$ cat config.mk
export PLATFORM = asap7
export DESIGN_NAME = axis_zmod_acq_ctrl_flat
export DESIGN_NICKNAME = d
export VERILOG_FILES = /design/src/rtl/axis_zmod_acq_ctrl_if.sv /design/src/rtl/axis_zmod_acq_ctrl.sv /design/src/flat_wrapper.sv
export SDC_FILE = /design/constraint.sdc
export NUM_CORES = 1
export LEC_CHECK = 0
export BUFFER_PORTS_ARGS = -buffer_cell BUFx4_ASAP7_75t_R
export CORE_ASPECT_RATIO = 1.5
export CORE_MARGIN = 1.2
export CORE_UTILIZATION = 50
export CORNER = BC
export DETAILED_ROUTE_END_ITERATION = 10
export PLACE_DENSITY_LB_ADDON = 0.2
export SLEW_MARGIN = 10
export SYNTH_ARGS = -nofsm -noshare
export SYNTH_HDL_FRONTEND = slang
export SYNTH_SLANG_ARGS = --single-unit
$ cat constraint.sdc
# times in ps, capacitances in fF
create_clock -name aclk -period 267 [get_ports aclk]
set_input_delay 40.05 -clock aclk [delete_from_list [all_inputs] [get_ports aclk]]
set_output_delay 40.05 -clock aclk [all_outputs]
set_load 1 [all_outputs]
$ cat src/rtl/axis_zmod_acq_ctrl_if.sv
// AXI4-Stream bundle shared by the ADC input and packet output
// of the Zmod acquisition controller.
interface axis_zmod_acq_ctrl_if #(
    parameter int DATA_WIDTH = 32
);
    logic                  tvalid;
    logic                  tready;
    logic [DATA_WIDTH-1:0] tdata;
    logic                  tlast;

    modport master (
        output tvalid,
        output tdata,
        output tlast,
        input  tready
    );

    modport slave (
        input  tvalid,
        input  tdata,
        input  tlast,
        output tready
    );
endinterface

$ cat src/rtl/axis_zmod_acq_ctrl.sv
// Triggered acquisition controller: arms, waits a holdoff, detects a
// level/external trigger and forwards one fixed-length AXIS packet.
module axis_zmod_acq_ctrl #(
    parameter int AXIS_TDATA_WIDTH = 32,
    parameter int CNTR_WIDTH       = 16
) (
    input  logic                  aclk,
    input  logic                  aresetn,
    input  logic                  start,
    input  logic                  stop,
    input  logic                  cfg_trg_src,
    input  logic                  cfg_edge,
    input  logic [15:0]           cfg_level,
    input  logic [CNTR_WIDTH-1:0] cfg_holdoff,
    input  logic [CNTR_WIDTH-1:0] cfg_length,
    input  logic                  trg_ext,
    axis_zmod_acq_ctrl_if.slave   s_axis,
    axis_zmod_acq_ctrl_if.master  m_axis,
    output logic [2:0]            sts_state,
    output logic [CNTR_WIDTH-1:0] sts_count,
    output logic                  sts_overflow
);

    typedef enum logic [2:0] {
        S_IDLE    = 3'd0,
        S_ARM     = 3'd1,
        S_WAIT    = 3'd2,
        S_CAPTURE = 3'd3,
        S_DONE    = 3'd4
    } state_e;

    localparam logic [CNTR_WIDTH-1:0] ONE = CNTR_WIDTH'(1);

    state_e                      state_q, state_d;
    logic [CNTR_WIDTH-1:0]       hold_q, hold_d;
    logic [CNTR_WIDTH-1:0]       len_q, len_d;
    logic [CNTR_WIDTH-1:0]       count_q, count_d;
    logic signed [15:0]          level_q, level_d;
    logic signed [15:0]          prev_a_q, prev_a_d;
    logic                        edge_q, edge_d;
    logic                        src_q, src_d;
    logic                        ext_q, ext_d;
    logic                        ovf_q, ovf_d;
    logic                        stopping_q, stopping_d;
    logic                        vld_q, vld_d;
    logic                        last_q, last_d;
    logic [AXIS_TDATA_WIDTH-1:0] data_q, data_d;

    logic signed [15:0]    cur_a;
    logic                  out_free;
    logic                  arm_go;
    logic                  lvl_rise, lvl_fall;
    logic                  ext_rise, ext_fall;
    logic                  trig;
    logic [CNTR_WIDTH-1:0] cnt_inc;

    assign cur_a    = s_axis.tdata[15:0];
    assign out_free = !vld_q || m_axis.tready;
    assign cnt_inc  = count_q + ONE;

    assign lvl_rise = (prev_a_q < level_q) && (cur_a >= level_q);
    assign lvl_fall = (prev_a_q > level_q) && (cur_a <= level_q);
    assign ext_rise = trg_ext && !ext_q;
    assign ext_fall = !trg_ext && ext_q;

    always_comb begin
        trig = 1'b0;
        if (src_q) begin
            trig = edge_q ? ext_fall : ext_rise;
        end else begin
            trig = edge_q ? lvl_fall : lvl_rise;
        end
    end

    // DONE only re-arms once the final beat has left the output register
    assign arm_go = start && !stop &&
                    ((state_q == S_IDLE) ||
                     ((state_q == S_DONE) && out_free));

    always_comb begin
        state_d    = state_q;
        hold_d     = hold_q;
        len_d      = len_q;
        count_d    = count_q;
        level_d    = level_q;
        edge_d     = edge_q;
        src_d      = src_q;
        ovf_d      = ovf_q;
        stopping_d = stopping_q;
        vld_d      = vld_q;
        last_d     = last_q;
        data_d     = data_q;
        prev_a_d   = s_axis.tvalid ? cur_a : prev_a_q;
        ext_d      = trg_ext;

        if (vld_q && m_axis.tready) begin
            vld_d  = 1'b0;
            last_d = 1'b0;
        end

        unique case (state_q)
            S_IDLE, S_DONE: begin
                if (arm_go) begin
                    state_d = S_ARM;
                    hold_d  = cfg_holdoff;
                    len_d   = (cfg_length == '0) ? ONE : cfg_length;
                    level_d = cfg_level;
                    edge_d  = cfg_edge;
                    src_d   = cfg_trg_src;
                    count_d = '0;
                    ovf_d   = 1'b0;
                end
            end

            S_ARM: begin
                if (stop) begin
                    state_d = S_IDLE;
                end else if (hold_q == '0) begin
                    state_d = S_WAIT;
                end else if (s_axis.tvalid) begin
                    hold_d = hold_q - ONE;
                end
            end

            S_WAIT: begin
                if (stop) begin
                    state_d = S_IDLE;
                end else if (s_axis.tvalid && trig) begin
                    vld_d   = 1'b1;
                    data_d  = s_axis.tdata;
                    last_d  = (len_q == ONE);
                    count_d = ONE;
                    state_d = (len_q == ONE) ? S_DONE : S_CAPTURE;
                end
            end

            S_CAPTURE: begin
                if (stopping_q) begin
                    if (out_free) begin
                        state_d    = S_IDLE;
                        stopping_d = 1'b0;
                    end
                end else if (stop) begin
                    // a stalled beat becomes the truncated packet's last
                    if (vld_q && !m_axis.tready) begin
                        stopping_d = 1'b1;
                        last_d     = 1'b1;
                    end else begin
                        state_d = S_IDLE;
                    end
                end else if (s_axis.tvalid) begin
                    if (out_free) begin
                        vld_d   = 1'b1;
                        data_d  = s_axis.tdata;
                        count_d = cnt_inc;
                        last_d  = (cnt_inc == len_q);
                        if (cnt_inc == len_q) begin
                            state_d = S_DONE;
                        end
                    end else begin
                        ovf_d = 1'b1;
                    end
                end
            end

            default: begin
                state_d = S_IDLE;
            end
        endcase
    end

    always_ff @(posedge aclk) begin
        if (!aresetn) begin
            state_q    <= S_IDLE;
            hold_q     <= '0;
            len_q      <= '0;
            count_q    <= '0;
            level_q    <= '0;
            prev_a_q   <= '0;
            edge_q     <= 1'b0;
            src_q      <= 1'b0;
            ext_q      <= 1'b0;
            ovf_q      <= 1'b0;
            stopping_q <= 1'b0;
            vld_q      <= 1'b0;
            last_q     <= 1'b0;
            data_q     <= '0;
        end else begin
            state_q    <= state_d;
            hold_q     <= hold_d;
            len_q      <= len_d;
            count_q    <= count_d;
            level_q    <= level_d;
            prev_a_q   <= prev_a_d;
            edge_q     <= edge_d;
            src_q      <= src_d;
            ext_q      <= ext_d;
            ovf_q      <= ovf_d;
            stopping_q <= stopping_d;
            vld_q      <= vld_d;
            last_q     <= last_d;
            data_q     <= data_d;
        end
    end

    assign s_axis.tready = 1'b1;
    assign m_axis.tvalid = vld_q;
    assign m_axis.tdata  = data_q;
    assign m_axis.tlast  = last_q;
    assign sts_state     = state_q;
    assign sts_count     = count_q;
    assign sts_overflow  = ovf_q;

endmodule

$ cat src/flat_wrapper.sv
// flat-port wrapper written by rule: the top's interface ports become plain ports
module axis_zmod_acq_ctrl_flat 
#(
    parameter int AXIS_TDATA_WIDTH = 32,
    parameter int CNTR_WIDTH       = 16
)
  (aclk, aresetn, start, stop, cfg_trg_src, cfg_edge, cfg_level, cfg_holdoff, cfg_length, trg_ext, sts_state, sts_count, sts_overflow, s_axis_tvalid, s_axis_tdata, s_axis_tlast, s_axis_tready, m_axis_tvalid, m_axis_tdata, m_axis_tlast, m_axis_tready);
  axis_zmod_acq_ctrl_if #(.DATA_WIDTH(32)) s_axis_i ();
  axis_zmod_acq_ctrl_if #(.DATA_WIDTH(32)) m_axis_i ();
  input  logic aclk;
  input  logic aresetn;
  input  logic start;
  input  logic stop;
  input  logic cfg_trg_src;
  input  logic cfg_edge;
  input  logic [15:0] cfg_level;
  input  logic [CNTR_WIDTH-1:0] cfg_holdoff;
  input  logic [CNTR_WIDTH-1:0] cfg_length;
  input  logic trg_ext;
  output logic [2:0] sts_state;
  output logic [CNTR_WIDTH-1:0] sts_count;
  output logic sts_overflow;
  input wire logic [$bits(s_axis_i.tvalid)-1:0] s_axis_tvalid;
  input wire logic [$bits(s_axis_i.tdata)-1:0] s_axis_tdata;
  input wire logic [$bits(s_axis_i.tlast)-1:0] s_axis_tlast;
  output wire logic [$bits(s_axis_i.tready)-1:0] s_axis_tready;
  output wire logic [$bits(m_axis_i.tvalid)-1:0] m_axis_tvalid;
  output wire logic [$bits(m_axis_i.tdata)-1:0] m_axis_tdata;
  output wire logic [$bits(m_axis_i.tlast)-1:0] m_axis_tlast;
  input wire logic [$bits(m_axis_i.tready)-1:0] m_axis_tready;
  assign s_axis_i.tvalid = s_axis_tvalid;
  assign s_axis_i.tdata = s_axis_tdata;
  assign s_axis_i.tlast = s_axis_tlast;
  assign s_axis_tready = s_axis_i.tready;
  assign m_axis_tvalid = m_axis_i.tvalid;
  assign m_axis_tdata = m_axis_i.tdata;
  assign m_axis_tlast = m_axis_i.tlast;
  assign m_axis_i.tready = m_axis_tready;
  axis_zmod_acq_ctrl #(.AXIS_TDATA_WIDTH(AXIS_TDATA_WIDTH), .CNTR_WIDTH(CNTR_WIDTH)) u_core (.aclk(aclk), .aresetn(aresetn), .start(start), .stop(stop), .cfg_trg_src(cfg_trg_src), .cfg_edge(cfg_edge), .cfg_level(cfg_level), .cfg_holdoff(cfg_holdoff), .cfg_length(cfg_length), .trg_ext(trg_ext), .s_axis(s_axis_i), .m_axis(m_axis_i), .sts_state(sts_state), .sts_count(sts_count), .sts_overflow(sts_overflow));
endmodule
$ cat asap7_excerpts/config.mk
# Some lines of asap7/config.mk
# The design's config.mk overrides what is set with ?=.
export DONT_USE_CELLS          = *x1p*_ASAP7* *xp*_ASAP7*
export DONT_USE_CELLS          += SDF* ICG*
export MIN_ROUTING_LAYER       ?= M2
export MIN_CLK_ROUTING_LAYER   ?= M4
export MAX_ROUTING_LAYER       ?= M7
$ cat asap7_excerpts/tech.lef
# Some lines of asap7/lef/asap7_tech_1x_201209.lef
LAYER M1
  TYPE ROUTING ;
  DIRECTION VERTICAL ;
  PITCH 0.036 ;
  WIDTH 0.018 ;
END M1
LAYER M2
  TYPE ROUTING ;
  DIRECTION HORIZONTAL ;
  WIDTH 0.018 ;
  PITCH 0.045 0.036 ;
END M2
LAYER M3
  TYPE ROUTING ;
  DIRECTION VERTICAL ;
  PITCH 0.036 ;
  WIDTH 0.018 ;
END M3
LAYER M4
  TYPE ROUTING ;
  DIRECTION HORIZONTAL ;
  PITCH 0.048 ;
  WIDTH 0.024 ;
END M4
LAYER M5
  TYPE ROUTING ;
  DIRECTION VERTICAL ;
  PITCH 0.048 ;
  WIDTH 0.024 ;
END M5
LAYER M6
  TYPE ROUTING ;
  DIRECTION HORIZONTAL ;
  PITCH 0.064 ;
  WIDTH 0.032 ;
END M6
LAYER M7
  TYPE ROUTING ;
  DIRECTION VERTICAL ;
  PITCH 0.064 ;
  WIDTH 0.032 ;
  TYPE ROUTING ;
  DIRECTION VERTICAL ;
END M7
# Some lines of asap7/lef/asap7sc7p5t_28_R_1x_220121a.lef
SITE asap7sc7p5t
  CLASS CORE ;
  SIZE 0.054 BY 0.270 ;
END asap7sc7p5t
$ cat asap7_excerpts/setRC.tcl
# Some lines of asap7/setRC.tcl
# Resistance in kohm and capacitance in fF, per um of wire. Final timing uses extracted values instead.
set_layer_rc -layer M2 -resistance 4.62311E-02 -capacitance 1.84542E-01
set_layer_rc -layer M3 -resistance 3.63251E-02 -capacitance 1.53955E-01
set_layer_rc -layer M4 -resistance 2.03083E-02 -capacitance 1.89434E-01
set_layer_rc -layer M5 -resistance 1.93005E-02 -capacitance 1.71593E-01
set_layer_rc -layer M6 -resistance 1.18619E-02 -capacitance 1.76146E-01
set_layer_rc -layer M7 -resistance 1.25311E-02 -capacitance 1.47030E-01
set_wire_rc -signal -resistance 3.23151E-02 -capacitance 1.73323E-01
set_wire_rc -clock -resistance 5.13971E-02 -capacitance 1.44549E-01
$ cat asap7_excerpts/cells.lib
/* Parts of the Liberty data used for synthesis and timing (excerpt, values as in the source). It
   holds, for a selection of cell families, the type with the most instances after synthesis (run
   1). Some cells of the worst setup path after synthesis (run 1) are included. Delay tables are
   given for some arcs of that path, cut to the rows and columns near its slews and loads. Where
   several tables fit an arc's edges, the slowest sets its delay; tables that set no delay on this
   path are left out. Further tables are examples, with their first few index points only. All files
   have the units and conditions of the first. Other cells, attributes and tables are omitted. */
/* asap7/lib/NLDM/asap7sc7p5t_INVBUF_RVT_FF_nldm_220122.lib.gz */
library (asap7sc7p5t_INVBUF_RVT_FF_nldm_211120) {
  delay_model : table_lookup;
  capacitive_load_unit (1,ff);
  leakage_power_unit : "1pW";
  time_unit : "1ps";
  voltage_unit : "1V";
  nom_temperature : 0;
  nom_voltage : 0.77;
  operating_conditions (PVT_0P77V_0C) {
    process : 1;
    temperature : 0;
    voltage : 0.77;
  }
  lu_table_template (delay_template_7x7_x1) {
    variable_1 : input_net_transition;
    variable_2 : total_output_net_capacitance;
  }
  cell (BUFx6f_ASAP7_75t_R) {
    area : 0.1458;
    pin (Y) {
      direction : output;
      function : "A";
      timing () {
        related_pin : "A";
        timing_sense : positive_unate;
        timing_type : combinational;
        cell_fall (delay_template_7x7_x1) {
          index_1 ("10, 20");
          index_2 ("2.88, 5.76, 11.52");
          values ( \
            "13.3651, 14.9841, 17.745", \
            "16.4406, 18.0847, 20.795" \
          );
        }
      }
    }
    pin (A) {
      direction : input;
      capacitance : 1.33316;
    }
  }
  cell (INVx1_ASAP7_75t_R) {
    area : 0.04374;
    leakage_power () {
      value : 32.6162;
    }
    pin (Y) {
      direction : output;
      function : "!A";
    }
    pin (A) {
      direction : input;
      capacitance : 0.683716;
    }
  }
}
/* asap7/lib/NLDM/asap7sc7p5t_OA_RVT_FF_nldm_211120.lib.gz */
library (asap7sc7p5t_OA_RVT_FF_nldm_211120) {
  lu_table_template (delay_template_7x7_x1) {
    variable_1 : input_net_transition;
    variable_2 : total_output_net_capacitance;
  }
  cell (OA211x2_ASAP7_75t_R) {
    area : 0.11664;
    leakage_power () {
      value : 109.87;
    }
    pin (Y) {
      direction : output;
      function : "(A1 * B * C) + (A2 * B * C)";
      timing () {
        related_pin : "B";
        timing_sense : positive_unate;
        timing_type : combinational;
        when : "(A1 * A2 * C)";
        cell_fall (delay_template_7x7_x1) {
          index_1 ("5, 10, 20");
          index_2 ("1.44, 2.88");
          values ( \
            "25.5709, 28.4498", \
            "27.1545, 30.0301", \
            "30.2822, 33.1619" \
          );
        }
      }
    }
    pin (A1) {
      direction : input;
      capacitance : 0.541166;
    }
    pin (A2) {
      direction : input;
      capacitance : 0.570419;
    }
    pin (B) {
      direction : input;
      capacitance : 0.437017;
    }
    pin (C) {
      direction : input;
      capacitance : 0.447261;
    }
  }
}
/* asap7/lib/NLDM/asap7sc7p5t_SIMPLE_RVT_FF_nldm_211120.lib.gz */
library (asap7sc7p5t_SIMPLE_RVT_FF_nldm_250407) {
  lu_table_template (delay_template_7x7) {
    variable_1 : input_net_transition;
    variable_2 : total_output_net_capacitance;
  }
  cell (NAND2x1_ASAP7_75t_R) {
    area : 0.08748;
    cell_leakage_power : 73.0228;
    leakage_power () {
      value : 73.0228;
    }
    pin (Y) {
      direction : output;
      function : "(!A) + (!B)";
    }
    pin (A) {
      direction : input;
      capacitance : 1.07898;
    }
    pin (B) {
      direction : input;
      capacitance : 1.08055;
    }
  }
  cell (OR3x2_ASAP7_75t_R) {
    area : 0.10206;
    pin (Y) {
      direction : output;
      function : "(A) + (B) + (C)";
      timing () {
        related_pin : "A";
        timing_sense : positive_unate;
        timing_type : combinational;
        cell_fall (delay_template_7x7) {
          index_1 ("5, 10");
          index_2 ("1.44, 2.88, 5.76");
          values ( \
            "22.7368, 25.6574, 30.3851", \
            "23.9562, 26.8677, 31.597" \
          );
        }
      }
    }
    pin (A) {
      direction : input;
      capacitance : 0.654571;
    }
    pin (B) {
      direction : input;
      capacitance : 0.613134;
    }
    pin (C) {
      direction : input;
      capacitance : 0.643408;
    }
  }
  cell (XNOR2x2_ASAP7_75t_R) {
    area : 0.16038;
    pin (Y) {
      direction : output;
      function : "(A * B) + (!A * !B)";
      timing () {
        related_pin : "B";
        timing_sense : non_unate;
        timing_type : combinational;
        cell_rise (delay_template_7x7) {
          index_1 ("5, 10, 20");
          index_2 ("1.44, 2.88");
          values ( \
            "20.2804, 22.5535", \
            "21.748, 24.0141", \
            "24.3823, 26.647" \
          );
        }
      }
    }
    pin (A) {
      direction : input;
      capacitance : 1.08224;
    }
    pin (B) {
      direction : input;
      capacitance : 1.01434;
    }
  }
}
/* asap7/lib/NLDM/asap7sc7p5t_SEQ_RVT_FF_nldm_220123.lib */
library (asap7sc7p5t_SEQ_RVT_FF_nldm_220123) {
  power_lut_template (passive_power_template_7x1) {
    variable_1 : input_transition_time;
  }
  cell (DFFHQNx1_ASAP7_75t_R) {
    area : 0.2916;
    leakage_power () {
      value : 150.698;
    }
    pin (QN) {
      direction : output;
      function : "IQN";
    }
    pin (CLK) {
      direction : input;
      capacitance : 0.52201;
      internal_power () {
        when : "(!D * !QN)";
        fall_power (passive_power_template_7x1) {
          index_1 ("5, 10, 20");
          values ( \
            "0.729938, 0.724046, 0.718802" \
          );
        }
      }
    }
    pin (D) {
      direction : input;
      capacitance : 0.62135;
    }
    ff (IQN,IQNN) {
      clocked_on : "CLK";
      next_state : "!D";
    }
  }
}
After elaboration in Yosys (flattened, before gate mapping)
Cells that the tools add are included.
{ "totals": {"regBits": 122, "input_bits": 90, "output_inout_bits": 55, "elab_cells": 140} }
{ "op_classes": {"addsub": 2, "magnitude_cmp": 4, "eq_ne": 24, "n_mux": 65, "reduce_logical": 31} }
{ "op_table": {"columns": ["operator", "n"], "rows": [
  ["2-to-1 mux 16 bit", 12],
  ["2-to-1 mux 32 bit", 6],
  ["one-hot mux 32 bit (2 select lines)", 1],
  ["one-hot mux 16 bit (3 select lines)", 1],
  ["2-to-1 mux 3 bit", 13],
  ["logical NOT 16 bit", 2],
  ["one-hot mux 16 bit (2 select lines)", 1],
  ["2-to-1 mux 1 bit", 27],
  ["adder 16 x 1 -> 16 bit, second input constant", 1],
  ["equality test 16 x 1 -> 1 bit, second input constant", 1],
  ["equality test 16 bit", 1],
  ["greater-or-equal comparator 16 bit", 1],
  ["greater-than comparator 16 bit", 1],
  ["less-or-equal comparator 16 bit", 1],
  ["< comparator 16 bit", 1],
  ["inequality test 2 bit, second input constant", 8],
  ["AND reduction 8 bit", 2],
  ["subtractor 16 x 1 -> 16 bit, second input constant", 1],
  ["one-hot mux 3 bit (4 select lines)", 1],
  ["logical AND 1 bit", 10],
  ["inequality test 3 x 2 -> 1 bit, second input constant", 3],
  ["inequality test 4 x 3 -> 1 bit, second input constant", 2],
  ["AND reduction 7 bit", 1],
  ["equality test 3 x 2 -> 1 bit, second input constant", 2],
  ["15 further kinds", 26]
]} }

Depth between registers and ports, before layout
Gate-level depths: netlist (run 1).
{ "logic_depth": {"ltp_word": 8, "mapped_depth": 11, "depth_no_buf": 9} }

Worst setup path after synthesis (run 1)
OpenSTA, ideal clock, no wires.
{ "synth_path": {"path_type": "reg-to-reg", "from": "reg u_core.count_q[1] (netlist: u_core.sts_count[1])", "to": "reg u_core.state_q[0] (netlist: u_core.sts_state[0])", "setup_ps": 10.1, "arrival_ps": 284.3, "slack_ps": -27.4, "stages_incl_launch_ff": 11, "path_buffers": 1, "synth_period_minus_slack_ps": 294.4, "path_cell_list": "DFFHQNx1 -> OR4x1 -> BUFx6f -> OR3x2 -> OR4x1 -> XNOR2x2 -> AND5x1 -> AND4x1 -> OAI21x1 -> OR3x1 -> OA211x2"} }
{ "synth_via": {"elab_chain_cells": 4} }
{ "synth_lines": {"columns": ["element", "line_no", "text"], "rows": [
  ["start: declaration", "axis_zmod_acq_ctrl.sv:37", "logic [CNTR_WIDTH-1:0] count_q, count_d;"],
  ["start signal: assignment", "axis_zmod_acq_ctrl.sv:192", "count_q <= count_d;"],
  ["adder 16 x 1 -> 16 bit", "axis_zmod_acq_ctrl.sv:59", "assign cnt_inc = count_q + ONE;"],
  ["equality test 16 bit", "axis_zmod_acq_ctrl.sv:157", "if (cnt_inc == len_q) begin"],
  ["inequality test 4 x 2 -> 1 bit (no line)", null, null],
  ["AND reduction 8 bit (no line)", null, null],
  ["end signal: assignment", "axis_zmod_acq_ctrl.sv:189", "state_q <= state_d;"],
  ["end: declaration", "axis_zmod_acq_ctrl.sv:34", "state_e state_q, state_d;"]
]} }
Every way passes these cells.
A chain may end at the register's enable or synchronous reset.

Final worst setup path (run 1)
{ "layout_path": {"from": "reg u_core.level_q[4]", "to": "reg u_core.data_q[23] (netlist: u_core.m_axis.tdata[23])"} }
{ "layout_via": {"elab_chain_cells": 7} }
{ "layout_lines": {"columns": ["element", "line_no", "text"], "rows": [
  ["start: declaration", "axis_zmod_acq_ctrl.sv:38", "logic signed [15:0] level_q, level_d;"],
  ["start signal: assignment", "axis_zmod_acq_ctrl.sv:193", "level_q <= level_d;"],
  ["< comparator 16 bit, or another cell as far along", "axis_zmod_acq_ctrl.sv:61", "assign lvl_rise = (prev_a_q < level_q) && (cur_a >= level_q);"],
  ["logical AND 1 bit, on equally long branches", "axis_zmod_acq_ctrl.sv:61, axis_zmod_acq_ctrl.sv:62", null],
  ["2-to-1 mux 1 bit (*)", "axis_zmod_acq_ctrl.sv:71", "trig = edge_q ? lvl_fall : lvl_rise;"],
  ["2-to-1 mux 1 bit (*)", "axis_zmod_acq_ctrl.sv:68", "if (src_q) begin"],
  ["logical AND 1 bit (*)", "axis_zmod_acq_ctrl.sv:128", "end else if (s_axis.tvalid && trig) begin"],
  ["inequality test 2 x 1 -> 1 bit (no line) (*)", null, null],
  ["AND reduction 7 bit (no line) (*)", null, null],
  ["end signal: assignment", "axis_zmod_acq_ctrl.sv:202", "data_q <= data_d;"],
  ["end: declaration", "axis_zmod_acq_ctrl.sv:47", "logic [AXIS_TDATA_WIDTH-1:0] data_q, data_d;"]
]} }
Every way passes the cells marked *; elsewhere a longest branch is shown, timed or not.

Cells and area after synthesis (run 1), for the excerpt's cell types
{ "synth_cells_by_type": {"columns": ["cell", "n", "area_um2"], "rows": [
  ["DFFHQNx1", 122, 35.575],
  ["OA211x2", 97, 11.314],
  ["INVx1", 89, 3.893],
  ["NAND2x1", 63, 5.511],
  ["XNOR2x2", 33, 5.293],
  ["BUFx6f", 7, 1.021],
  ["OR3x2", 1, 0.102],
  ["types not in the excerpt (33)", 399, 40.751],
  ["all cells", 811, 103.460]
]} }

Slew, load and delay along the worst setup path after synthesis (run 1)
OpenSTA, ideal clock, no wires.
{ "synth_launch": {"path_type": "reg-to-reg", "launch_clk_at_ps": 0.0} }
{ "synth_path_arcs": {"columns": ["cell", "arc", "edge_in_out", "in_slew_ps", "output_load_fF", "cell_delay_ps"], "rows": [
  ["DFFHQNx1", "CLK->QN", "rise->fall", 0.0, 4.24, 44.2],
  ["OR4x1", "B->Y", "fall->fall", 31.1, 1.33, 31.4],
  ["BUFx6f", "A->Y", "fall->fall", 13.5, 7.11, 16.7],
  ["OR3x2", "A->Y", "fall->fall", 9.6, 3.98, 28.6],
  ["OR4x1", "D->Y", "fall->fall", 16.6, 1.43, 30.1],
  ["XNOR2x2", "B->Y", "fall->rise", 14.0, 0.52, 21.4],
  ["AND5x1", "D->Y", "rise->rise", 6.3, 1.13, 30.3],
  ["AND4x1", "B->Y", "rise->rise", 14.7, 1.08, 23.6],
  ["OAI21x1", "A2->Y", "rise->fall", 12.6, 2.94, 12.1],
  ["OR3x1", "B->Y", "fall->fall", 18.7, 0.43, 21.2],
  ["OA211x2", "B->Y", "fall->fall", 7.2, 0.62, 24.6]
]} }
{ "synth_capture": {"arrival_ps": 284.3, "required_time_ps": 256.9, "slack_ps": -27.4} }

==> reports/qor_table.md, run 1 <==
| Item | Value |
|:---|:---|
| Relative slew margins | 0.669 |
| Synth unique cells | 40 |
| Proportion of synthesized chip area in sequential cells | 0.344 |
| Fraction of power spent switching nets | 0.308 |
| Number of global-route vias before repair | 7,901 |
| Launching element type of the critical path | flop |
| HPWL after DPL | 1.79 mm |
| Largest net degree at the start of global routing | 81 |
| I/O pin count | 145 |
| CP top delay family | compound AO/OA/AOI/OAI gates |
| GRT Resource Usage Total | 0.103 |
| Cell at the root of the clock tree | BUFx4 |
| Worst Setup Slack, final | -19.1 ps |
| Global-route wire length before repair | 3.76 mm |
| Data arrival time at the worst-slack endpoint | 344 ps |
| Cell with the biggest individual delay on the critical path | DFFHQNx2 |
| Final Max Slew Viols | 0 |
| Tightest Pin Transition | 106 ps |
| Cell Chain, Critical Path | XOR2x1 -> OA211x2 -> AO221x1 -> AO211x2 -> AO32x1 -> OA31x2 -> AO21x2 -> BUFx6f -> AO21x1 -> OA211x2 |
| Per-cell via count in the routed design | 7.16 |
| Initial Utilization | 0.513 |
| Primary FF master, synth | DFFHQNx1 |
| Antenna Cells | 0 |
| Worst clock skew on the final layout | 4.62 ps |
| Outcome | complete, but fails checks |
| Share of flip-flops with an asynchronous set or reset after synthesis | 0 |
| Overall via count from detail_route | 8,465 |
| Share of the core filled with cells in the final layout | 0.671 |
| Warning count from the yosys run | 1 |
| Combinational share of power | 0.427 |
| Failing checks | negative setup slack |
| Number of H-tree levels | 4 |
| Achievable clock frequency | 3500 MHz |
| Maximum root-to-sink buffer count | 2 |
| Maximum VDD drop | 0.00676 V |
| Share of post-route cells with drive strength above 1 | 0.510 |
| Shortest period the worst path allows | 286 ps |
| Clock latency reported for the late side of the worst-skew pair | 63 ps |
| Synth Instances | 811 |
| Hold WC Path Type | in2reg |
| Global route total overflow | 0 |
| CTS buffer count | 17 |
| Total Die Area | 283 µm² |
| DIE WIDTH | 14.1 µm |
| Sequential standard cell area | 35.6 µm² |
| Growth of design area from synthesis to finish | 30.7% |
| Floorplan die height | 20.0 µm |
| Clk network pwr share | 0.268 |
| WL final | 2.40 mm |
| Final weighted congestion in routability-driven placement | 0.589 |
| Drt wl/cell | 2.03 µm |
| Syn_nets | 901 |
| Number of max-capacitance violations reported | 0 |
| CTS tree | built |
| Power density cells | 22,800 mW/mm² |
| Top cells by area in the synthesized netlist | DFFHQNx1 (34%), OA211x2 (11%), NAND2x1 (5.3%), XNOR2x2 (5.1%), AO21x1 (4.7%) |
| Number of failing setup endpoints in the final timing report | 53 |
| Number of DRC markers in iteration 0 | 239 |
| Setup slack after placement | -31.3 ps |
| Maximum cell stage delay along the critical path | 49 ps |
| Post-synthesis instance area | 103 µm² |
| Synth top area share | 0.344 |
| Area of the core | 202 µm² |
| Buffers & Inverters on Critical Path | 1 |
| Setup repair after global routing missed its margin | yes |
| Worst Setup Path Type | reg2reg |
| Number of nets at the end of the flow | 1,134 |
| Endpoint type of the worst setup path | flop |
| Portion of total power attributed to sequential cells | 0.305 |
| Peak fanout along the critical path | 15 |
| Critical Path Most Common Cell | OA211x2 |
| Clk sinks | 122 |
| Number of hold-slack violations in the final timing report | 0 |
| Number of placement rows | 64 |
| Fill cells | 1,087 |
| Count of buffers from port buffering | 142 |
| Clock Pin Slew Worst Setup and Hold Paths | 13 ps |
| Reported leakage power | 97.7 nW |
| # DRC | 0 |
| Cell internal power dissipation | 2.13 mW |
| Worst endpoint required time | 325 ps |
| Total of flip-flops plus latches after synthesis | 122 |
| Avg Inst Size Synth | 0.128 µm² |
| Switching power summed over all nets | 0.950 mW |
| DR pass1 iterations | 4 |
| Multi-input logic area | 60.3 µm² |
| Portion of the clock cycle consumed by the worst path in the final layout | 1.07 |
| Antenna violation net count after detailed routing | 0 |
| Yosys top cell by area | DFFHQNx1 |
==> layout by cell type (no fill, tap or decap), drive strengths merged <==
cell type  instances
AND5              15
AND2              35
AO222              1
NOR3               1
MAJ                4
BUF              294
AO211              3
INV               94
AO22              13
OA31               2
OR2               17
AO32              27
OR5                2
AO21              57
AOI22              3
AOI21             17
OR3               23
AND4              17
TIEHI              1
OA22               2
AO221              4
OAI21              6
OAI22              9
XNOR2             34
OA21              20
OA211             97
AND3              33
XOR2              14
AOI211             1
NAND2             63
DFFHQN           122
OR4               10
NOR2              14
==> per-layer routing <==
metal	global-route usage	wire, µm
M2	0.218	866
M3	0.212	1210
M4	0.0352	237
M5	0.0336	88
M6	0	0
M7	0	0
==> kinds of logic (layout without fill, tap and decap cells) <==
logic type | Yosys count | after routing | share of synthesized area
xor+xnor | 48 | 48 | 0.0748
fa+ha+maj | 4 | 4 | 0.00507
simple gates | 230 | 230 | 0.204
buf+inv | 144 | 388 | 0.0817
other cells | 1 | 1 | 0.000423
compound gates | 262 | 262 | 0.290
flops | 122 | 122 | 0.344
==> cell type report <==
class / instances / share of cell area
inverters: 90 / 0.0292
tie cells: 1 / 0.000323
repair buffers: 268 / 0.193
clock buffers: 26 / 0.0378
well taps: 128 / 0.0276
clock inverters: 4 / 0.00216
flip-flops and latches: 122 / 0.263
multi-input cells: 544 / 0.446
==> power groups by stage <==
| stage | sequential (mW) | combinational, mW | clock (mW) |
|---|---|---|---|
| finish | 0.939 | 1.32 | 0.827 |
| global route | 0.945 | 1.37 | 0.856 |
| CTS | 0.939 | 1.31 | 0.834 |
| detailed placement | 0.960 | 1.29 | 0 |
| global placement | 0.959 | 1.28 | 0 |
| floorplan | 0.963 | 0.979 | 0 |
==> worst reg2reg max path: stages, from the launching register on <==
cell      delay [ps]
DFFHQNx2          49
XOR2x1            22
OA211x2           29
AO221x1           24
AO211x2           19
AO32x1            25
OA31x2            20
AO21x2            27
BUFx6f            21
AO21x1            21
OA211x2           25
==> Yosys cell counts (14+ instances only) <==
| library cell | n |
|---|---|
| AND2x2 | 35 |
| AND3x1 | 33 |
| AND4x1 | 17 |
| AND5x1 | 15 |
| AO21x1 | 55 |
| AO32x1 | 27 |
| AOI21x1 | 17 |
| BUFx2 | 43 |
| DFFHQNx1 | 122 |
| INVx1 | 89 |
| NAND2x1 | 63 |
| NOR2x1 | 14 |
| OA211x2 | 97 |
| OA21x2 | 20 |
| OR2x2 | 17 |
| OR3x1 | 22 |
| XNOR2x2 | 33 |
==> metrics by stage <==
stage / total power [mW] / hold slack, ps / setup TNS [ps] / cell area, µm² / cells
floorplan: 1.94 / 43.0 / -595 / 104 / 811
global placement: 2.24 / 49.5 / -1352 / 128 / 1141
detailed placement: 2.25 / 49.7 / -1414 / 128 / 1141
CTS: 3.09 / 1.59 / -822 / 135 / 1178
global route: 3.17 / 0.000812 / -1131 / 135 / 1183
finish: 3.08 / 2.91 / -800 / 135 / 1183
==> worst paths after layout <==
path         depth (start not counted)                      startpoint  slack, ps                                    to
min reg2reg                          2  u_core.hold_q[14]$_SDFFE_PN0P_         50        u_core.hold_q[14]$_SDFFE_PN0P_
min                                  2                   cfg_length[9]          3          u_core.len_q[9]$_SDFFE_PN0P_
max                                 10  u_core.level_q[4]$_SDFFE_PN0P_        -19  u_core.m_axis.tdata[23]$_SDFFE_PN0P_
max reg2reg                         10  u_core.level_q[4]$_SDFFE_PN0P_        -19  u_core.m_axis.tdata[23]$_SDFFE_PN0P_
==> registers in the layout, summed over array words and instances (netlist names) <==
register and flops:
u_core.m_axis.tdata 32, u_core.hold_q 16, u_core.len_q 16, u_core.level_q 16, u_core.prev_a_q 16, u_core.sts_count 16
u_core.sts_state 3, u_core.edge_q 1, u_core.ext_q 1, u_core.m_axis.tlast 1, u_core.m_axis.tvalid 1, u_core.src_q 1
u_core.stopping_q 1, u_core.sts_overflow 1
==> what timing repair did <==
| item | CTS | global route |
|---|---|---|
| cloned | 1 | 0 |
| hold buffers | 1 | 5 |
| gates resized for setup | 11 | 2 |
| pin swaps | 14 | 2 |
| endpoints found under the hold margin | 1 | 5 |
| setup buffers | 5 | 0 |
| setup endpoints to repair | 53 | 54 |
Note: power is estimated with default switching activity, not from simulation.
==> run 2: changes to the inputs <==
==> constraint.sdc (replaced) <==
# times in ps, capacitances in fF
create_clock -name aclk -period 260 [get_ports aclk]
set_input_delay 39 -clock aclk [delete_from_list [all_inputs] [get_ports aclk]]
set_output_delay 39 -clock aclk [all_outputs]
set_load 1 [all_outputs]
==> run 2 against run 1 <==
The flow still finishes with violations (negative setup slack). Non-clock buffer count up 23. Total power up 2.9%. Utilization up 1.1 points. Count of clock-buffer cells in the layout up 3. Hold slack better by 0.84 ps. Global-route usage down 0.12 points. Combinational power up 4%.
==> reports/qor_table.md, run 2 (synthesis gave the netlist of run 1 again) <==
| Item | Value |
|:---|:---|
| Data arrival time at the worst-slack endpoint | 342 ps |
| Most frequent standard cell in the layout excluding fill and tap cells | BUFx4 |
| Worst Setup Path Type | reg2reg |
| Critical Path Most Common Cell | OA211x2 |
| Overall via count from detail_route | 8,585 |
| Amount of wire on M4 after detailed routing | 205 µm |
| Flip-flop count of the largest register after layout | 32 |
| Final-layout setup total negative slack | -1325 ps |
| Post-route M2 wirelength | 889 µm |
| Share of the core filled with cells in the final layout | 0.682 |
| Failing checks | negative setup slack |
| Number of max-capacitance violations reported | 0 |
| Drt wl/cell | 1.96 µm |
| Reported leakage power | 99.2 nW |
| Top library cells by usage in the layout, fill and taps aside | BUFx4 (143), DFFHQNx1 (120), BUFx3 (110), OA211x2 (97), INVx1 (89) |
| Global-route wire length before repair | 3.73 mm |
| Portion of the clock cycle consumed by the worst path in the final layout | 1.11 |
| Worst Setup Slack, final | -28.5 ps |
| DIE WIDTH | 14.1 µm |
| Achievable clock frequency | 3470 MHz |
| Antenna Cells | 0 |
| Antenna violation net count after detailed routing | 0 |
| Cell at the root of the clock tree | BUFx4 |
| Area of the core | 202 µm² |
| Relative slew margins | 0.528 |
| Final weighted congestion in routability-driven placement | 0.569 |
| Floorplan die height | 20.0 µm |
| Total length of routed M3 wires | 1.18 mm |
| Power density cells | 23,100 mW/mm² |
| Worst endpoint required time | 313 ps |
| Number of H-tree levels | 4 |
| Total instance count after detailed placement | 1,142 |
| Maximum cell stage delay along the critical path | 44 ps |
| Growth of design area from synthesis to finish | 32.9% |
| Tightest Pin Transition | 151 ps |
| Count of placed standard cells in the final layout, fillers left out | 1,210 |
| Sequential standard cell area | 35.6 µm² |
| Largest net degree at the start of global routing | 65 |
| Global route total overflow | 0 |
| Clock Pin Slew Worst Setup and Hold Paths | 10 ps |
| Number of failing setup endpoints in the final timing report | 53 |
| CTS buffer count | 17 |
| Clock latency reported for the late side of the worst-skew pair | 63 ps |
| WL final | 2.37 mm |
| Worst r2r src | u_core.level_q[11]$_SDFFE_PN0P_ |
| Endpoint type of the worst setup path | flop |
| DR pass1 iterations | 4 |
| Clk sinks | 122 |
| Total Die Area | 283 µm² |
| Setup slack after placement | -38.0 ps |
| Initial Utilization | 0.513 |
| Shortest period the worst path allows | 288 ps |
| Cell Chain, Critical Path | BUFx3 -> XNOR2x2 -> OA211x2 -> AO22x2 -> AO221x1 -> AOI22x1 -> OA31x2 -> AO21x2 -> BUFx6f -> AO21x1 -> OA211x2 |
| Setup repair after global routing missed its margin | yes |
| Number of global-route vias before repair | 7,845 |
| I/O pin count | 145 |
| Number of nets at the end of the flow | 1,159 |
| Peak fanout along the critical path | 8 |
| Crit path to | u_core.m_axis.tdata[7]$_SDFFE_PN0P_ |
| Total Power | 3.17 mW |
| Final Max Slew Viols | 0 |
| Worst clock skew on the final layout | 3.34 ps |
| Count of buffers from port buffering | 142 |
| Critical R2R Capture | u_core.m_axis.tdata[7]$_SDFFE_PN0P_ |
| Share of post-route cells with drive strength above 1 | 0.524 |
| Number of placement rows | 64 |
| Maximum root-to-sink buffer count | 2 |
| HPWL after DPL | 1.74 mm |
| Number of cells traversed by the worst register-to-register path | 11 |
| Outcome | complete, but fails checks |
| Multi-input logic area | 60.8 µm² |
| Per-cell via count in the routed design | 7.10 |
| Number of hold-slack violations in the final timing report | 0 |
| Number of DRC markers in iteration 0 | 220 |
| FF-to-FF setup slack | -28 ps |
| # DRC | 0 |
| Launching element type of the critical path | flop |
| Origin of the worst setup path | u_core.level_q[11]$_SDFFE_PN0P_ |
| Cell with the biggest individual delay on the critical path | DFFHQNx1 |
| Fill cells | 1,101 |
| Maximum VDD drop | 0.00682 V |
| GRT Resource Usage Total | 0.101 |
| Hold WC Path Type | in2reg |
| CTS tree | built |
## run 2: repair_timing
item | 4_1_cts | 5_1_grt
setup buffers | 7 | 0
pin swaps | 20 | 12
endpoints found under the setup margin | 53 | 53
hold buffers | 5 | 20
gates cloned | 2 | 2
gates resized for setup | 8 | 12
endpoints found under the hold margin | 5 | 20
## run 2: metal layers
layer,track usage,up-vias,part of all wire
M4,0.0338,106,0.087
M7,0,-,0
M6,0,0,0
M1,-,3437,-
M2,0.219,4571,0.38
M5,0.0346,0,0.040
M3,0.206,471,0.50
## run 2: through the flow
step	hold WS [ps]	area, µm²
4_1_cts	0.0455	135
2_1_floorplan	42.0	104
3_3_place_gp	49.8	128
5_1_grt	0.0542	137
6_report	3.75	137
3_5_place_dp	49.5	128
## run 2: where the power goes
| part | internal, mW | switching [mW] | leakage, nW | total (mW) |
|---|---|---|---|---|
| logic | 0.769 | 0.602 | 74.3 | 1.37 |
| registers | 0.882 | 0.0807 | 20.0 | 0.962 |
| clock network | 0.541 | 0.297 | 4.92 | 0.838 |
| total | 2.19 | 0.980 | 99.2 | 3.17 |
## run 2: critical path, delay by kind of cell (launching register included)
kind,cells,cell delay (ps)
compound gates,8,170
flops,1,44
buf+inv,2,37
xor+xnor,1,24
## run 2: worst min path at each step
stage / start / endpoint / slack (ps) / cells past startpoint
final: cfg_length[15] / u_core.len_q[15]$_SDFFE_PN0P_ / 4 / 2
after global routing: cfg_length[15] / u_core.len_q[15]$_SDFFE_PN0P_ / 0.05 / 2
after CTS: cfg_level[3] / u_core.level_q[3]$_SDFFE_PN0P_ / 0.05 / 2
after detailed placement: u_core.hold_q[14]$_SDFFE_PN0P_ / u_core.hold_q[14]$_SDFFE_PN0P_ / 49 / 2
after global placement: u_core.hold_q[6]$_SDFFE_PN0P_ / u_core.hold_q[6]$_SDFFE_PN0P_ / 50 / 2
after floorplan: trg_ext / u_core.ext_q$_SDFF_PN0_ / 42 / 1
## run 2: cell type report
class,count,share of cell area
Clock buffer,29,0.0378
Clock inverter,3,0.00159
Inverter,90,0.0287
Multi-Input combinational cell,546,0.442
Sequential cell,122,0.259
Tap cell,128,0.0271
Tie cell,1,0.000318
Timing Repair Buffer,291,0.203
==> run 3: changes to the inputs <==
==> constraint.sdc (replaced) <==
# times in ps, capacitances in fF
create_clock -name aclk -period 310 [get_ports aclk]
set_input_delay 46.5 -clock aclk [delete_from_list [all_inputs] [get_ports aclk]]
set_output_delay 46.5 -clock aclk [all_outputs]
set_load 1 [all_outputs]
==> run 3 against run 2 <==
Critical endpoint is now u_core.hold_q[15]$_SDFFE_PN0P_. Cell count is 8.3% lower. Largest cell class unchanged. Utilization down 4.5 points. Combinational power fell by 26%. Critical path type unchanged. The run now ends clean.
==> reports/qor_table.md, run 3 (synthesis gave the netlist of run 1 again) <==
| Item | Value |
|:---|:---|
| Clk network pwr share | 0.322 |
| M2 Track Usage GR | 0.218 |
| Buffers inserted during post-CTS setup optimization | 0 |
| Power density cells | 20,900 mW/mm² |
| WL final | 2.30 mm |
| DR pass1 iterations | 4 |
| Endpoint type of the worst setup path | flop |
| Hold WC Path Type | in2reg |
| HPWL after DPL | 1.70 mm |
| Combinational share of power | 0.374 |
| Relative slew margins | 0.518 |
| Post-CTS resize count | 0 |
| Number of H-tree levels | 4 |
| Final-layout setup total negative slack | 0 ps |
| Clock latency reported for the late side of the worst-skew pair | 65 ps |
| Global route total overflow | 0 |
| Count of buffers from port buffering | 142 |
| Maximum root-to-sink buffer count | 2 |
| Number of hold-slack violations in the final timing report | 0 |
| Largest net degree at the start of global routing | 63 |
| Fill cells | 1,082 |
| Data arrival time at the worst-slack endpoint | 347 ps |
| Flip-flop count of the largest register after layout | 32 |
| Maximum VDD drop | 0.00780 V |
| DIE WIDTH | 14.1 µm |
| Number of failing setup endpoints in the final timing report | 0 |
| Outcome | finished clean |
| Number of placement rows | 64 |
| Share of post-route cells with drive strength above 1 | 0.463 |
| Portion of the clock cycle consumed by the worst path in the final layout | 0.948 |
| Number of global-route vias before repair | 7,549 |
| # DRC | 0 |
| Antenna Cells | 0 |
| Cell internal power dissipation | 1.87 mW |
| Final weighted congestion in routability-driven placement | 0.578 |
| Overall via count from detail_route | 8,187 |
| Total Die Area | 283 µm² |
| Clock Pin Slew Worst Setup and Hold Paths | 11 ps |
| Worst Setup Path Type | reg2reg |
| Portion of total power attributed to sequential cells | 0.304 |
| Number of DRC markers in iteration 0 | 188 |
| Achievable clock frequency | 3400 MHz |
| Per-cell via count in the routed design | 7.38 |
| Shortest period the worst path allows | 294 ps |
| Most frequent standard cell in the layout excluding fill and tap cells | BUFx4 |
| Worst hold slack | 4.29 ps |
| Share of the core filled with cells in the final layout | 0.638 |
| Reported leakage power | 89.7 nW |
| I/O pin count | 145 |
| Final Max Slew Viols | 0 |
| Number of max-capacitance violations reported | 0 |
| Peak fanout along the critical path | 8 |
| Antenna violation net count after detailed routing | 0 |
| Number of nets at the end of the flow | 1,058 |
| Switching power summed over all nets | 0.819 mW |
| Fraction of power spent switching nets | 0.304 |
| Number of hold buffers added after cts | 0 |
| Global routing M3 resource utilization | 0.201 |
| Area of the core | 202 µm² |
| CTS tree | built |
| Tightest Pin Transition | 154 ps |
| CTS buffer count | 17 |
| Worst endpoint required time | 363 ps |
| Global routing M4 resource utilization | 0.0335 |
| Global-route wire length before repair | 3.65 mm |
| Worst clock skew on the final layout | 5.77 ps |
| Initial Utilization | 0.513 |
| Drt wl/cell | 2.07 µm |
| Setup repair after global routing missed its margin | no |
| Launching element type of the critical path | flop |
| Most heavily used metal layer in global routing | M2 |
| Top library cells by usage in the layout, fill and taps aside | BUFx4 (143), DFFHQNx1 (122), OA211x2 (97), INVx1 (89), NAND2x1 (63) |
| Floorplan die height | 20.0 µm |
| Growth of design area from synthesis to finish | 24.2% |
| Clk sinks | 122 |
| Cell at the root of the clock tree | BUFx4 |
| GRT Resource Usage Total | 0.0992 |
run 3: power groups by stage:
stage | logic [mW] | clock network (mW) | registers, mW
after floorplan | 0.826 | 0 | 0.827
after global placement | 0.999 | 0 | 0.836
after detailed placement | 1.00 | 0 | 0.836
after CTS | 1.01 | 0.871 | 0.818
after global routing | 1.05 | 0.890 | 0.823
final | 1.01 | 0.867 | 0.818
run 3: final timing paths:
kind	start	end	slack (ps)	cells after the start
hold reg to reg	u_core.hold_q[14]$_SDFFE_PN0P_	u_core.hold_q[14]$_SDFFE_PN0P_	48	2
hold / removal	trg_ext	u_core.ext_q$_SDFF_PN0_	4	2
setup reg to reg	u_core.hold_q[4]$_SDFFE_PN0P_	u_core.hold_q[15]$_SDFFE_PN0P_	16	9
setup / recovery	u_core.hold_q[4]$_SDFFE_PN0P_	u_core.hold_q[15]$_SDFFE_PN0P_	16	9
run 3: worst max-delay path: stages (launching register included):
cell and delay (ps):
DFFHQNx1 42, AND5x1 39, AND5x1 39, AND5x1 37, AOI211x1 22, AO21x1 35
BUFx3 26, OA21x2 15, OAI22x1 10, AND2x2 17
run 3: area by class of cell:
class                   instances  area [µm²]  share of cell area
inverters                      90        3.95              0.0307
well taps                     128        3.73              0.0290
repair buffers                192        19.0               0.148
multi-input cells             544        59.4               0.462
clock buffers                  25        6.14              0.0478
tie cells                       1      0.0437            0.000340
clock inverters                 7       0.642             0.00499
flip-flops and latches        122        35.6               0.277
run 3: through the flow:
step	instances	area [µm²]	setup slack (ps)	power (mW)
floorplan	811	103	15.6	1.65
global placement	1077	122	5.88	1.84
detailed placement	1077	122	5.12	1.84
CTS	1109	129	16.1	2.70
global route	1109	129	6.10	2.77
finish	1109	129	16.0	2.69
run 3: routing by layer:
layer | part of all wire | wire length, µm | vias up
M1 | - | - | 3230
M2 | 0.37 | 855 | 4413
M3 | 0.50 | 1140 | 448
M4 | 0.094 | 215 | 96
M5 | 0.037 | 84 | 0
M6 | 0 | 0 | 0
M7 | 0 | 0 | -
